<file path="src/rtl/dec2bin.sv">
// Two-digit BCD (tens, ones strobes) to 7-bit binary converter with one-cycle valid/error pulses.
// Optional build macro DEC2BIN_TIMEOUT_EN aborts a held tens digit after TIMEOUT_CYC idle cycles.
module dec2bin #(
  parameter int unsigned TIMEOUT_CYC = 255
) (
  input  logic       clk,
  input  logic       rst_n,
  input  logic [3:0] i_digit,
  input  logic       i_tens,
  input  logic       i_ones,
  output logic [6:0] o_bin,
  output logic       o_valid,
  output logic       o_err,
  output logic       o_busy
);

  typedef enum logic {
    IDLE      = 1'b0,
    HAVE_TENS = 1'b1
  } state_t;

  state_t     state_q, state_d;
  logic [3:0] tens_q, tens_d;
  logic [6:0] bin_d;
  logic       valid_d, err_d;
  logic       digit_ok;
  logic [6:0] tens_x10;
  logic       timeout_hit;

  assign digit_ok = (i_digit <= 4'd9);
  // tens*8 + tens*2 in 7 bits: max 90, exact for every legal digit.
  assign tens_x10 = {tens_q, 3'b000} + {2'b00, tens_q, 1'b0};
  assign o_busy   = (state_q == HAVE_TENS);

`ifdef DEC2BIN_TIMEOUT_EN
  logic [7:0] cnt_q, cnt_d;
  assign timeout_hit = (cnt_q == 8'(TIMEOUT_CYC - 1));
`else
  logic unused_timeout;
  assign unused_timeout = (TIMEOUT_CYC == 0);
  assign timeout_hit    = 1'b0;
`endif

  always_comb begin
    state_d = state_q;
    tens_d  = tens_q;
    bin_d   = o_bin;
    valid_d = 1'b0;
    err_d   = 1'b0;
`ifdef DEC2BIN_TIMEOUT_EN
    cnt_d   = cnt_q;
`endif
    if ((i_tens && i_ones) || ((i_tens || i_ones) && !digit_ok)) begin
      err_d   = 1'b1;
      state_d = IDLE;
      tens_d  = 4'd0;
    end else if (i_tens) begin
      tens_d  = i_digit;
      state_d = HAVE_TENS;
`ifdef DEC2BIN_TIMEOUT_EN
      cnt_d   = 8'd0;
`endif
    end else if (i_ones) begin
      bin_d   = (state_q == HAVE_TENS) ? tens_x10 + {3'b000, i_digit} : {3'b000, i_digit};
      valid_d = 1'b1;
      state_d = IDLE;
      tens_d  = 4'd0;
    end else if (state_q == HAVE_TENS) begin
      if (timeout_hit) begin
        err_d   = 1'b1;
        state_d = IDLE;
        tens_d  = 4'd0;
      end
`ifdef DEC2BIN_TIMEOUT_EN
      cnt_d = timeout_hit ? 8'd0 : cnt_q + 8'd1;
`endif
    end
  end

  always_ff @(posedge clk or negedge rst_n) begin
    if (!rst_n) begin
      state_q <= IDLE;
      tens_q  <= 4'd0;
      o_bin   <= 7'd0;
      o_valid <= 1'b0;
      o_err   <= 1'b0;
    end else begin
      state_q <= state_d;
      tens_q  <= tens_d;
      o_bin   <= bin_d;
      o_valid <= valid_d;
      o_err   <= err_d;
    end
  end

`ifdef DEC2BIN_TIMEOUT_EN
  always_ff @(posedge clk or negedge rst_n) begin
    if (!rst_n) cnt_q <= 8'd0;
    else        cnt_q <= cnt_d;
  end
`endif

endmodule
</file>
<file path="config.mk">
export PLATFORM = asap7
export DESIGN_NAME = dec2bin
export DESIGN_NICKNAME = d
export VERILOG_FILES = /design/src/rtl/dec2bin.sv
export SDC_FILE = /design/constraint.sdc
export NUM_CORES = 1
export LEC_CHECK = 0
export BUFFER_PORTS_ARGS = -buffer_cell BUFx3_ASAP7_75t_R
export CAP_MARGIN = 20
export CORE_MARGIN = 1
export CORE_UTILIZATION = 49
export CORNER = BC
export DETAILED_ROUTE_END_ITERATION = 6
export PLACE_DENSITY = 0.76
export SLEW_MARGIN = 20
export SYNTH_ARGS = -nofsm -noshare
export SYNTH_HDL_FRONTEND = slang
export SYNTH_SLANG_ARGS = --single-unit
</file>
<file path="constraint.sdc">
# times in ps, capacitances in fF
create_clock -name clk -period 210 [get_ports clk]
set_input_delay 10.5 -clock clk [delete_from_list [all_inputs] [get_ports clk]]
set_output_delay 10.5 -clock clk [all_outputs]
set_load 5 [all_outputs]
</file>
==> results_dict.tcl, run 1 <==
set metrics [dict create \
    status "finished with violations" \
    violations "negative setup slack" \
    via_per_inst 5.26 \
    slew_viol_final 0 \
    finalSetupViolations 2 \
    cp_top_family "adder cells" \
    yosys.area.top_type "DFFASRHQNx1" \
    syn_area_um2 12.1 \
    relSlewSlack 0.772 \
    synth_comb_area_leader "compound AO/OA/AOI/OAI gates" \
    drtIter0Drc 16 \
    tritoncts "done" \
    cts_max_path_buffers 2 \
    fmax_mhz 4310 \
    dieWidth_um 6.96 \
    syn-instance-count 85 \
    critical_path.startpoint_type "flip-flop" \
    drive_above_1_share 0.415 \
    rsz0062_at_grt "true" \
    dr.pass1.iters 2 \
    synth-compound-area-share 0.165 \
    fin_worst_skew_ps 2.44 \
    ys_top_cells_by_count "INVx1 (17), DFFASRHQNx1 (14), AND3x1 (8)" \
    fill_cells 136 \
    critPathKind "flip-flop to flip-flop" \
    crit_slowest_cell "DFFASRHQNx1" \
    h-tree-depth 1 \
    synth_area_leaders "DFFASRHQNx1 (44%), INVx1 (6.2%), AND3x1 (5.8%), FAx1 (5.1%), OA21x2 (5.1%)" \
    rows 18 \
    fin_cells 166 \
    clock_latency_ps 31 \
    ys_warn_count 1 \
    crit_required_ps 230 \
    grt_pass1_vias 846 \
    worstSetupEndpointType "flip-flop" \
    yosysMostFrequentCell "INVx1" \
    ios 18 \
    worstMarginPinSlew_ps 73.1 \
    clk_pin_slew_ps 19 \
    cp_num_buf_inv 1 \
    synth_cell_types 23 \
    area_delta_synth_final_pct 36.4 \
    place_hpwl_um 168 \
    die_h_um 6.96 \
    finalNetCount 142 \
    grt_pass1_wl_um 351 \
    ys_seq_area_frac 0.440 \
    gp_congestion 0.462 \
    die_area_um2 48.5 \
    cp_data_arrival_time_ps 253 \
    grt_max_degree 15 \
    root_buffer "BUFx2" \
    ant_nets 0 \
    critical-path-max-stage-delay_ps 52 \
    antenna_cells 0 \
    port_buffers 17 \
    vias 873 \
    max_cap_viol_count 0 \
    wl_um 207 \
    finalCritPeriodShare 1.11 \
    ys_ff_latch 14 \
    p_per_area_nw_per_um2 14900 \
    synth_top_area_share 0.440 \
    core_um2 23.9 \
    cts_made_buffers 3 \
    async_flop_share 1.00 \
    placed_cells 157 \
    grt_overflow_total 0 \
    critPathMaxFanout 3 \
    cts.sinks 14 \
    cts-resized-gates 0 \
    ys.flop_type "DFFASRHQNx1" \
    start_util 0.505 \
    drcViolationCount 0 \
    path_cells "FAx1 > NAND2x1 > FAx1 > INVx1 > MAJx2 > OA21x2 > AND3x1 > AO21x1" \
    crit_path_frequent_cell "FAx1" \
    yosys.area_share.simple 0.157 \
    synth_fa_ha_area_frac 0.0833 \
    wl_per_cell_um 1.25 \
    synth_area_per_cell_um2 0.142 \
    synthXorXnorAreaFrac 0.0531 \
    grt.total_usage 0.0562 \
    hold_ws_ps 1.62 \
    p_leak_nw 8.75 \
    setup_ws_ps -22.3 \
    holdCritPathClass "primary input to flip-flop" \
    ir_drop_v 0.00611 \
    timing.final.hold_violations 0 \
    period_minus_slack_ps 232 \
]
[cell families (layout without fill, tap and decap cells)]
logic type | after synthesis | in the layout
buffers and inverters | 21 | 53
other | 1 | 14
xor gates and xnor gates | 4 | 4
adders and majority gates | 6 | 6
AOI/OAI and AO/OA | 18 | 18
DFF | 14 | 14
and+or+nand+nor | 21 | 21
[worst min-delay path: stages]
cell,delay (ps)
BUFx3,11
AND3x1,10
OA21x2,15
[final cells by class]
class | count | area, um2 | area share
Clock buffer | 4 | 0.394 | 0.0239
Timing Repair Buffer | 31 | 2.67 | 0.162
Multi-Input combinational cell | 49 | 5.54 | 0.337
Sequential cell | 14 | 5.31 | 0.322
Tap cell | 36 | 1.05 | 0.0638
Inverter | 18 | 0.889 | 0.0540
Tie cell | 14 | 0.612 | 0.0372
[layout by cell type (no fill, tap or decap), drive strengths merged]
cell type,n
XNOR2,3
TIEHI,14
FA,3
AO21,4
AOI21,1
NOR2,5
INV,18
OAI21,3
MAJ,3
AND3,8
AO22,1
XOR2,1
OA21,6
BUF,35
NAND2,3
DFFASRHQN,14
AOI221,1
OR3,2
OA211,2
AND2,3
[per-layer routing]
| layer | routed length (um) | up-vias | GRT usage |
|---|---|---|---|
| M7 | 0 | - | 0 |
| M1 | - | 338 | - |
| M4 | 14 | 11 | 0.0136 |
| M5 | 10 | 0 | 0.0313 |
| M3 | 108 | 42 | 0.115 |
| M6 | 0 | 0 | 0 |
| M2 | 73 | 482 | 0.116 |
[through the flow]
step | total power, mW | setup TNS [ps] | worst slack (ps) | area, um2 | utilization
4_1_cts | 0.244 | -38.6 | -19.9 | 16.4 | 0.686
2_1_floorplan | 0.142 | -50.6 | -31.7 | 12.6 | -
6_report | 0.245 | -44.5 | -22.3 | 16.5 | 0.689
3_3_place_gp | 0.169 | -28.6 | -14.4 | 15.7 | 0.656
3_5_place_dp | 0.170 | -45.7 | -23.5 | 15.7 | 0.656
5_1_grt | 0.253 | -61.9 | -31.9 | 16.5 | 0.689
[repair_timing]
item / in CTS / in global routing
endpoints found under the hold margin: 15 / 0
pin swaps: 3 / 6
setup endpoints to repair: 2 / 2
hold buffers: 3 / 0
setup buffers: 1 / 1
[final timing paths]
| check | to | start | cells after the start | slack, ps |
|---|---|---|---|---|
| setup / recovery | o_bin[6] | tens_q[0] | 8 | -22 |
| hold / removal | tens_q[0] | i_digit[0] | 3 | 2 |
| setup reg to reg | o_bin[6] | tens_q[0] | 8 | -22 |
| hold reg to reg | o_bin[1] | o_bin[1] | 1 | 41 |
| max in group asynchronous | o_busy | rst_n | 3 | 196 |
| min in group asynchronous | o_bin[4] | rst_n | 3 | 4 |
[state kept, by name (all words and copies together) (netlist names)]
| signal | count |
|---|---|
| o_bin | 7 |
| o_busy | 1 |
| o_err | 1 |
| o_valid | 1 |
| tens_q | 4 |
[power breakdown]
group	total [mW]	internal, mW	switching [mW]
clock	0.0733	0.0406	0.0328
sequential	0.0872	0.0819	0.00523
combinational	0.0844	0.0390	0.0454
total	0.245	0.161	0.0834
(Power assumes the default switching activity.)
==> run 2, diff against run 1 <==
--- a/config.mk
+++ b/config.mk
@@ -12,6 +12,7 @@
 export CORNER = BC
 export DETAILED_ROUTE_END_ITERATION = 6
 export PLACE_DENSITY = 0.76
+export REMOVE_ABC_BUFFERS = 1
 export SLEW_MARGIN = 20
 export SYNTH_ARGS = -nofsm -noshare
 export SYNTH_HDL_FRONTEND = slang
==> run 2 against run 1 <==
Against the previous run: the flow still finishes with violations (negative setup slack); clock power down 1%; via count down 5.2%; sequential cell count unchanged; maximum frequency up 1.5%; critical path depth unchanged; clock skew down 0.48 ps; cell count down 0.60%; setup slack better by 3.4 ps; sequential power about the same; first-iteration DRC count down 19%; combinational power down 3.4%; critical path type unchanged; critical endpoint unchanged.
==> results_dict.tcl, run 2 (synthesis gave the netlist of run 1 again) <==
set metrics [dict create \
    status "finished with violations" \
    violations "negative setup slack" \
    placed_cells 157 \
    worstMarginPinSlew_ps 72.3 \
    critical_path.startpoint_type "flip-flop" \
    cts.sinks 14 \
    die_area_um2 48.5 \
    fmax_mhz 4370 \
    rows 18 \
    ios 18 \
    setup_ws_ps -18.9 \
    wl_per_cell_um 1.18 \
    design_area_um2 16.4 \
    drtIter0Drc 13 \
    drcViolationCount 0 \
    relSlewSlack 0.774 \
    p_per_area_nw_per_um2 14700 \
    root_buffer "BUFx2" \
    area_delta_synth_final_pct 35.5 \
    slew_viol_final 0 \
    antenna_cells 0 \
    reg_top3 "o_bin (7), tens_q (4)" \
    max_cap_viol_count 0 \
    port_buffers 17 \
    reg2regPathDepth 8 \
    via_per_inst 5.02 \
    grt.total_usage 0.0553 \
    gp_congestion 0.463 \
    ant_nets 0 \
    clk_pin_slew_ps 18 \
    whs_path_depth 3 \
    cp_top_family "adder cells" \
    grt_max_degree 15 \
    fin_worst_skew_ps 1.96 \
    largest_register "o_bin" \
    pre_cts_slack_ps -19.3 \
    cp_data_arrival_time_ps 249 \
    crit_required_ps 230 \
    finalPower_mw 0.241 \
    place_area_um2 15.7 \
    cp_num_buf_inv 1 \
    vias 828 \
    start_util 0.505 \
    grt_pass1_wl_um 340 \
    core_um2 23.9 \
    holdCritPathClass "primary input to flip-flop" \
    grt_overflow_total 0 \
    critPathKind "flip-flop to flip-flop" \
    p_leak_nw 8.65 \
    path_cells "FAx1 > NAND2x1 > FAx1 > INVx1 > MAJx2 > OA21x2 > AND3x1 > AO21x1" \
    place_hpwl_um 166 \
    drive_above_1_share 0.411 \
    final_common_cell "BUFx3" \
    crit_path_frequent_cell "FAx1" \
    cts_made_buffers 3 \
    worstSetupEndpointType "flip-flop" \
    fill_cells 130 \
    hold_ws_ps 2.16 \
    clock_latency_ps 31 \
    rsz0062_at_grt "true" \
    timing.final.hold_violations 0 \
    finalNetCount 141 \
    finalSetupViolations 2 \
    ir_drop_v 0.00792 \
    path_depth 8 \
    critical-path-max-stage-delay_ps 53 \
    critPathMaxFanout 3 \
    die_h_um 6.96 \
    dieWidth_um 6.96 \
    crit_slowest_cell "DFFASRHQNx1" \
    wl_um 195 \
    dr.pass1.iters 2 \
    cts_max_path_buffers 2 \
    h-tree-depth 1 \
    largest_reg_flops 7 \
    grt_pass1_vias 830 \
    finalCritPeriodShare 1.09 \
    period_minus_slack_ps 229 \
    fin_cells 165 \
    layout_common_cells "BUFx3 (26), INVx1 (17), DFFASRHQNx1 (14), TIEHIx1 (14), AND3x1 (8)" \
    tritoncts "done" \
]
==> run 2: path summary, 6_finish.rpt <==
check	startpoint	end	slack [ps]
hold reg to reg	o_bin[1]	o_bin[1]	40
setup / recovery	tens_q[0]	o_bin[6]	-19
setup reg to reg	tens_q[0]	o_bin[6]	-19
min in group asynchronous	rst_n	o_bin[1]	3
max in group asynchronous	rst_n	tens_q[1]	197
hold / removal	i_digit[0]	tens_q[0]	2
==> run 2: worst min-delay path, cell delays in order <==
cell    delay (ps)
BUFx3           10
AND3x1          10
OA21x2          16
==> run 2: per-layer routing <==
metal,GRT usage,routed length (um),vias up
M7,0,0,-
M6,0,0,0
M5,0.0304,9,0
M4,0.0230,16,11
M3,0.119,102,38
M2,0.0985,67,443
M1,-,-,336
==> run 2: power by group <==
group / switching, mW / internal, mW
clock network: 0.0319 / 0.0406
registers: 0.00527 / 0.0820
logic: 0.0445 / 0.0369
==> run 2: final cells by class <==
type	instances	area, um2	share of cell area
Clock buffer	4	0.394	0.0241
Inverter	18	0.889	0.0544
Multi-Input combinational cell	49	5.54	0.339
Sequential cell	14	5.31	0.324
Tap cell	36	1.05	0.0642
Tie cell	14	0.612	0.0374
Timing Repair Buffer	30	2.57	0.157
==> run 2: repair_timing <==
| item | 4_1_cts | 5_1_grt |
|---|---|---|
| setup buffers | 0 | 0 |
| setup endpoints to repair | 2 | 2 |
| hold endpoints to repair | 15 | 1 |
| hold buffers | 3 | 1 |
| pin swaps | 1 | 3 |
| resized for setup | 0 | 0 |
==> run 2: through the flow <==
stage                     TNS [ps]   util
after CTS                    -37.5  0.682
final                        -36.3  0.685
after floorplan              -52.8      -
after global placement       -28.4  0.656
after global routing         -53.4  0.685
after detailed placement     -37.8  0.656
==> run 3, diff against run 2 <==
--- a/config.mk
+++ b/config.mk
@@ -5,13 +5,14 @@
 export SDC_FILE = /design/constraint.sdc
 export NUM_CORES = 1
 export LEC_CHECK = 0
+export ABC_AREA = 1
 export BUFFER_PORTS_ARGS = -buffer_cell BUFx3_ASAP7_75t_R
 export CAP_MARGIN = 20
 export CORE_MARGIN = 1
 export CORE_UTILIZATION = 49
 export CORNER = BC
 export DETAILED_ROUTE_END_ITERATION = 6
-export PLACE_DENSITY = 0.76
+export PLACE_DENSITY = 0.75
 export REMOVE_ABC_BUFFERS = 1
 export SLEW_MARGIN = 20
 export SYNTH_ARGS = -nofsm -noshare
==> run 3 against run 2 <==
Against the previous run: the flow still finishes with violations (negative setup slack); area after synthesis rose by 7.2%; utilization grew 3.5 points; routed wire length increased by 11%; first-iteration DRC count up 7.7%; setup slack improved by 15 ps; critical path depth did not move; sequential share of layout area is 2.6 points lower; largest cell class unchanged; largest power group is now combinational logic.
==> results_dict.tcl, run 3 <==
set metrics [dict create \
    fin_worst_skew_ps 1.88 \
    synthXorXnorAreaFrac 0.0495 \
    cts_made_buffers 3 \
    synth_top_area_share 0.410 \
    critPathKind "flip-flop to flip-flop" \
    reg2reg_to "o_bin[6]" \
    yosysMostFrequentCell "INVx1" \
    final_common_cell "BUFx3" \
    worstMarginPinSlew_ps 53.8 \
    ir_drop_v 0.00593 \
    timing.final.hold_violations 0 \
    critPathMaxFanout 3 \
    clk_pin_slew_ps 19 \
    antenna_cells 0 \
    cts_max_path_buffers 2 \
    ys_seq_area_frac 0.410 \
    crit_path_frequent_cell "OAI21x1" \
    wl_um 217 \
    status "finished with violations" \
    port_buffers 17 \
    syn-instance-count 93 \
    grt_pass1_vias 872 \
    period_minus_slack_ps 213 \
    violations "negative setup slack" \
    async_flop_share 1.00 \
    worstSetupEndpointType "flip-flop" \
    fmax_mhz 4690 \
    grt_overflow_total 0 \
    die_h_um 7.14 \
    die_area_um2 51.0 \
    h-tree-depth 1 \
    m2_length_um 74 \
    relSlewSlack 0.832 \
    largest_register "o_bin" \
    reg2regPathDepth 8 \
    dr.pass1.iters 2 \
    ant_nets 0 \
    via_per_inst 4.94 \
    drcViolationCount 0 \
    synth_fa_ha_area_frac 0.0574 \
    largest_reg_flops 7 \
    grt_pass1_wl_um 365 \
    area_delta_synth_final_pct 37.3 \
    yosys.area.top_type "DFFASRHQNx1" \
    place_hpwl_um 168 \
    synth-compound-area-share 0.200 \
    critical_path.startpoint_type "flip-flop" \
    root_buffer "BUFx2" \
    slew_viol_final 0 \
    synth_cell_types 24 \
    yosys.area_share.simple 0.169 \
    worstReg2RegStart "tens_q[0]" \
    rsz0062_at_grt "true" \
    synth_area_leaders "DFFASRHQNx1 (41%), NAND2x1 (8.1%), OAI21x1 (6.3%), INVx1 (6.1%), OAI22x1 (5.6%)" \
    tritoncts "done" \
    critical-path-max-stage-delay_ps 54 \
    synth_area_per_cell_um2 0.139 \
    crit_required_ps 230 \
    m3WireLength_um 117 \
    wl_per_cell_um 1.20 \
    finalSetupViolations 2 \
    setup_ws_ps -3.43 \
    drtIter0Drc 14 \
    grt.total_usage 0.0567 \
    crit_slowest_cell "DFFASRHQNx1" \
    p_per_area_nw_per_um2 15100 \
    ys_ff_latch 14 \
    m4_length_um 15 \
    synth_comb_area_leader "compound AO/OA/AOI/OAI gates" \
    cp_num_buf_inv 1 \
    grt_max_degree 15 \
    start_util 0.525 \
    hold_ws_ps 3.09 \
    gp_congestion 0.470 \
    drive_above_1_share 0.393 \
    path_depth 8 \
    finalNetCount 157 \
    ys_top_cells_by_count "INVx1 (18), DFFASRHQNx1 (14), NAND2x1 (12)" \
    dieWidth_um 7.14 \
    ios 18 \
    crit_start "tens_q[0]" \
    finalCritPeriodShare 1.02 \
    rows 18 \
    clock_latency_ps 31 \
    finalPower_mw 0.268 \
    cp_data_arrival_time_ps 233 \
    path_cells "FAx1 > INVx1 > OR2x2 > FAx1 > OAI21x1 > NAND2x1 > OAI21x1 > OAI21x1" \
    layout_common_cells "BUFx3 (27), INVx1 (18), BUFx2 (14), DFFASRHQNx1 (14), TIEHIx1 (14)" \
    crit_end "o_bin[6]" \
    max_cap_viol_count 0 \
    ff2ff_setup_slack_ps -3 \
    vias 895 \
    cp_top_family "adder cells" \
    ys_warn_count 1 \
    syn_area_um2 12.9 \
    p_leak_nw 9.17 \
    holdCritPathClass "primary input to asynchronous set/reset pin" \
    ys.flop_type "DFFASRHQNx1" \
    core_um2 24.7 \
    cts.sinks 14 \
    reg_top3 "o_bin (7), tens_q (4)" \
]
## run 3: changes by cell type in the layout (fill, tap and decap cells not counted), moves of 3 or more
| cell | change |
|---|---|
| NAND2x1 | +9 |
| AND3x1 | -7 |
| BUFx2 | +7 |
| OA21x2 | -6 |
| OAI22x1 | +5 |
| OAI21x1 | +4 |
| INVx2 | +3 |
## run 3: worst reg2reg max path: stages, from the launching register on
cell	delay (ps)
DFFASRHQNx1	54
FAx1	44
INVx1	13
OR2x2	21
FAx1	23
OAI21x1	17
NAND2x1	13
OAI21x1	10
OAI21x1	9
## run 3: how the worst min path moves through the flow
stage / cells after the start / slack, ps / startpoint / to
floorplan: 0 / -6 / rst_n / o_bin[0]
global placement: 1 / 15 / rst_n / o_bin[6]
detailed placement: 1 / 15 / rst_n / o_bin[6]
CTS: 3 / 0.5 / i_tens / tens_q[1]
global route: 3 / 3 / rst_n / o_bin[4]
finish: 3 / 3 / rst_n / o_bin[4]
## run 3: cells by family (layout without fill, tap and decap cells)
family          Yosys count  after routing
buf+inv                  25             64
compound gates           22             22
flops                    14             14
other cells               1             14
xor+xnor                  4              4
simple gates             23             23
fa+ha+maj                 4              4
## run 3: routing by layer
metal	up-vias	track usage	part of all wire
M2	479	0.105	0.34
M5	0	0.0287	0.041
M3	39	0.123	0.54
M4	11	0.0199	0.069
M6	0	0	0
M1	366	-	-
M7	-	0	0
## run 3: power breakdown
part	switching [mW]	internal [mW]	total [mW]
Clock	0.0330	0.0406	0.0736
Sequential	0.00582	0.0831	0.0889
Combinational	0.0585	0.0466	0.105
Total	0.0974	0.170	0.268
## run 3: final cells by class
class	instances	area, um2
clock buffers	4	0.394
fillers	142	6.90
inverters	22	1.08
multi-input cells	53	6.17
flip-flops and latches	14	5.31
well taps	36	1.05
tie cells	14	0.612
repair buffers	38	3.16
## run 3: per-stage QoR
step / instance area (um2) / TNS [ps] / instances / util / setup WS [ps]
detailed placement: 16.4 / -0.646 / 164 / 0.665 / -0.646
floorplan: 13.2 / -12.3 / 103 / - / -12.3
global placement: 16.4 / 0 / 164 / 0.665 / 3.62
CTS: 17.5 / 0 / 178 / 0.710 / 0.0437
global route: 17.8 / -17.4 / 181 / 0.720 / -10.2
finish: 17.8 / -5.61 / 181 / 0.720 / -3.43
## run 3: what timing repair did
action / in CTS / in global routing
endpoints found under the setup margin: 1 / 2
setup buffers: 0 / 2
resized for setup: 0 / 0
hold buffers: 10 / 1
pin swaps: 1 / 4
hold endpoints to repair: 20 / 1
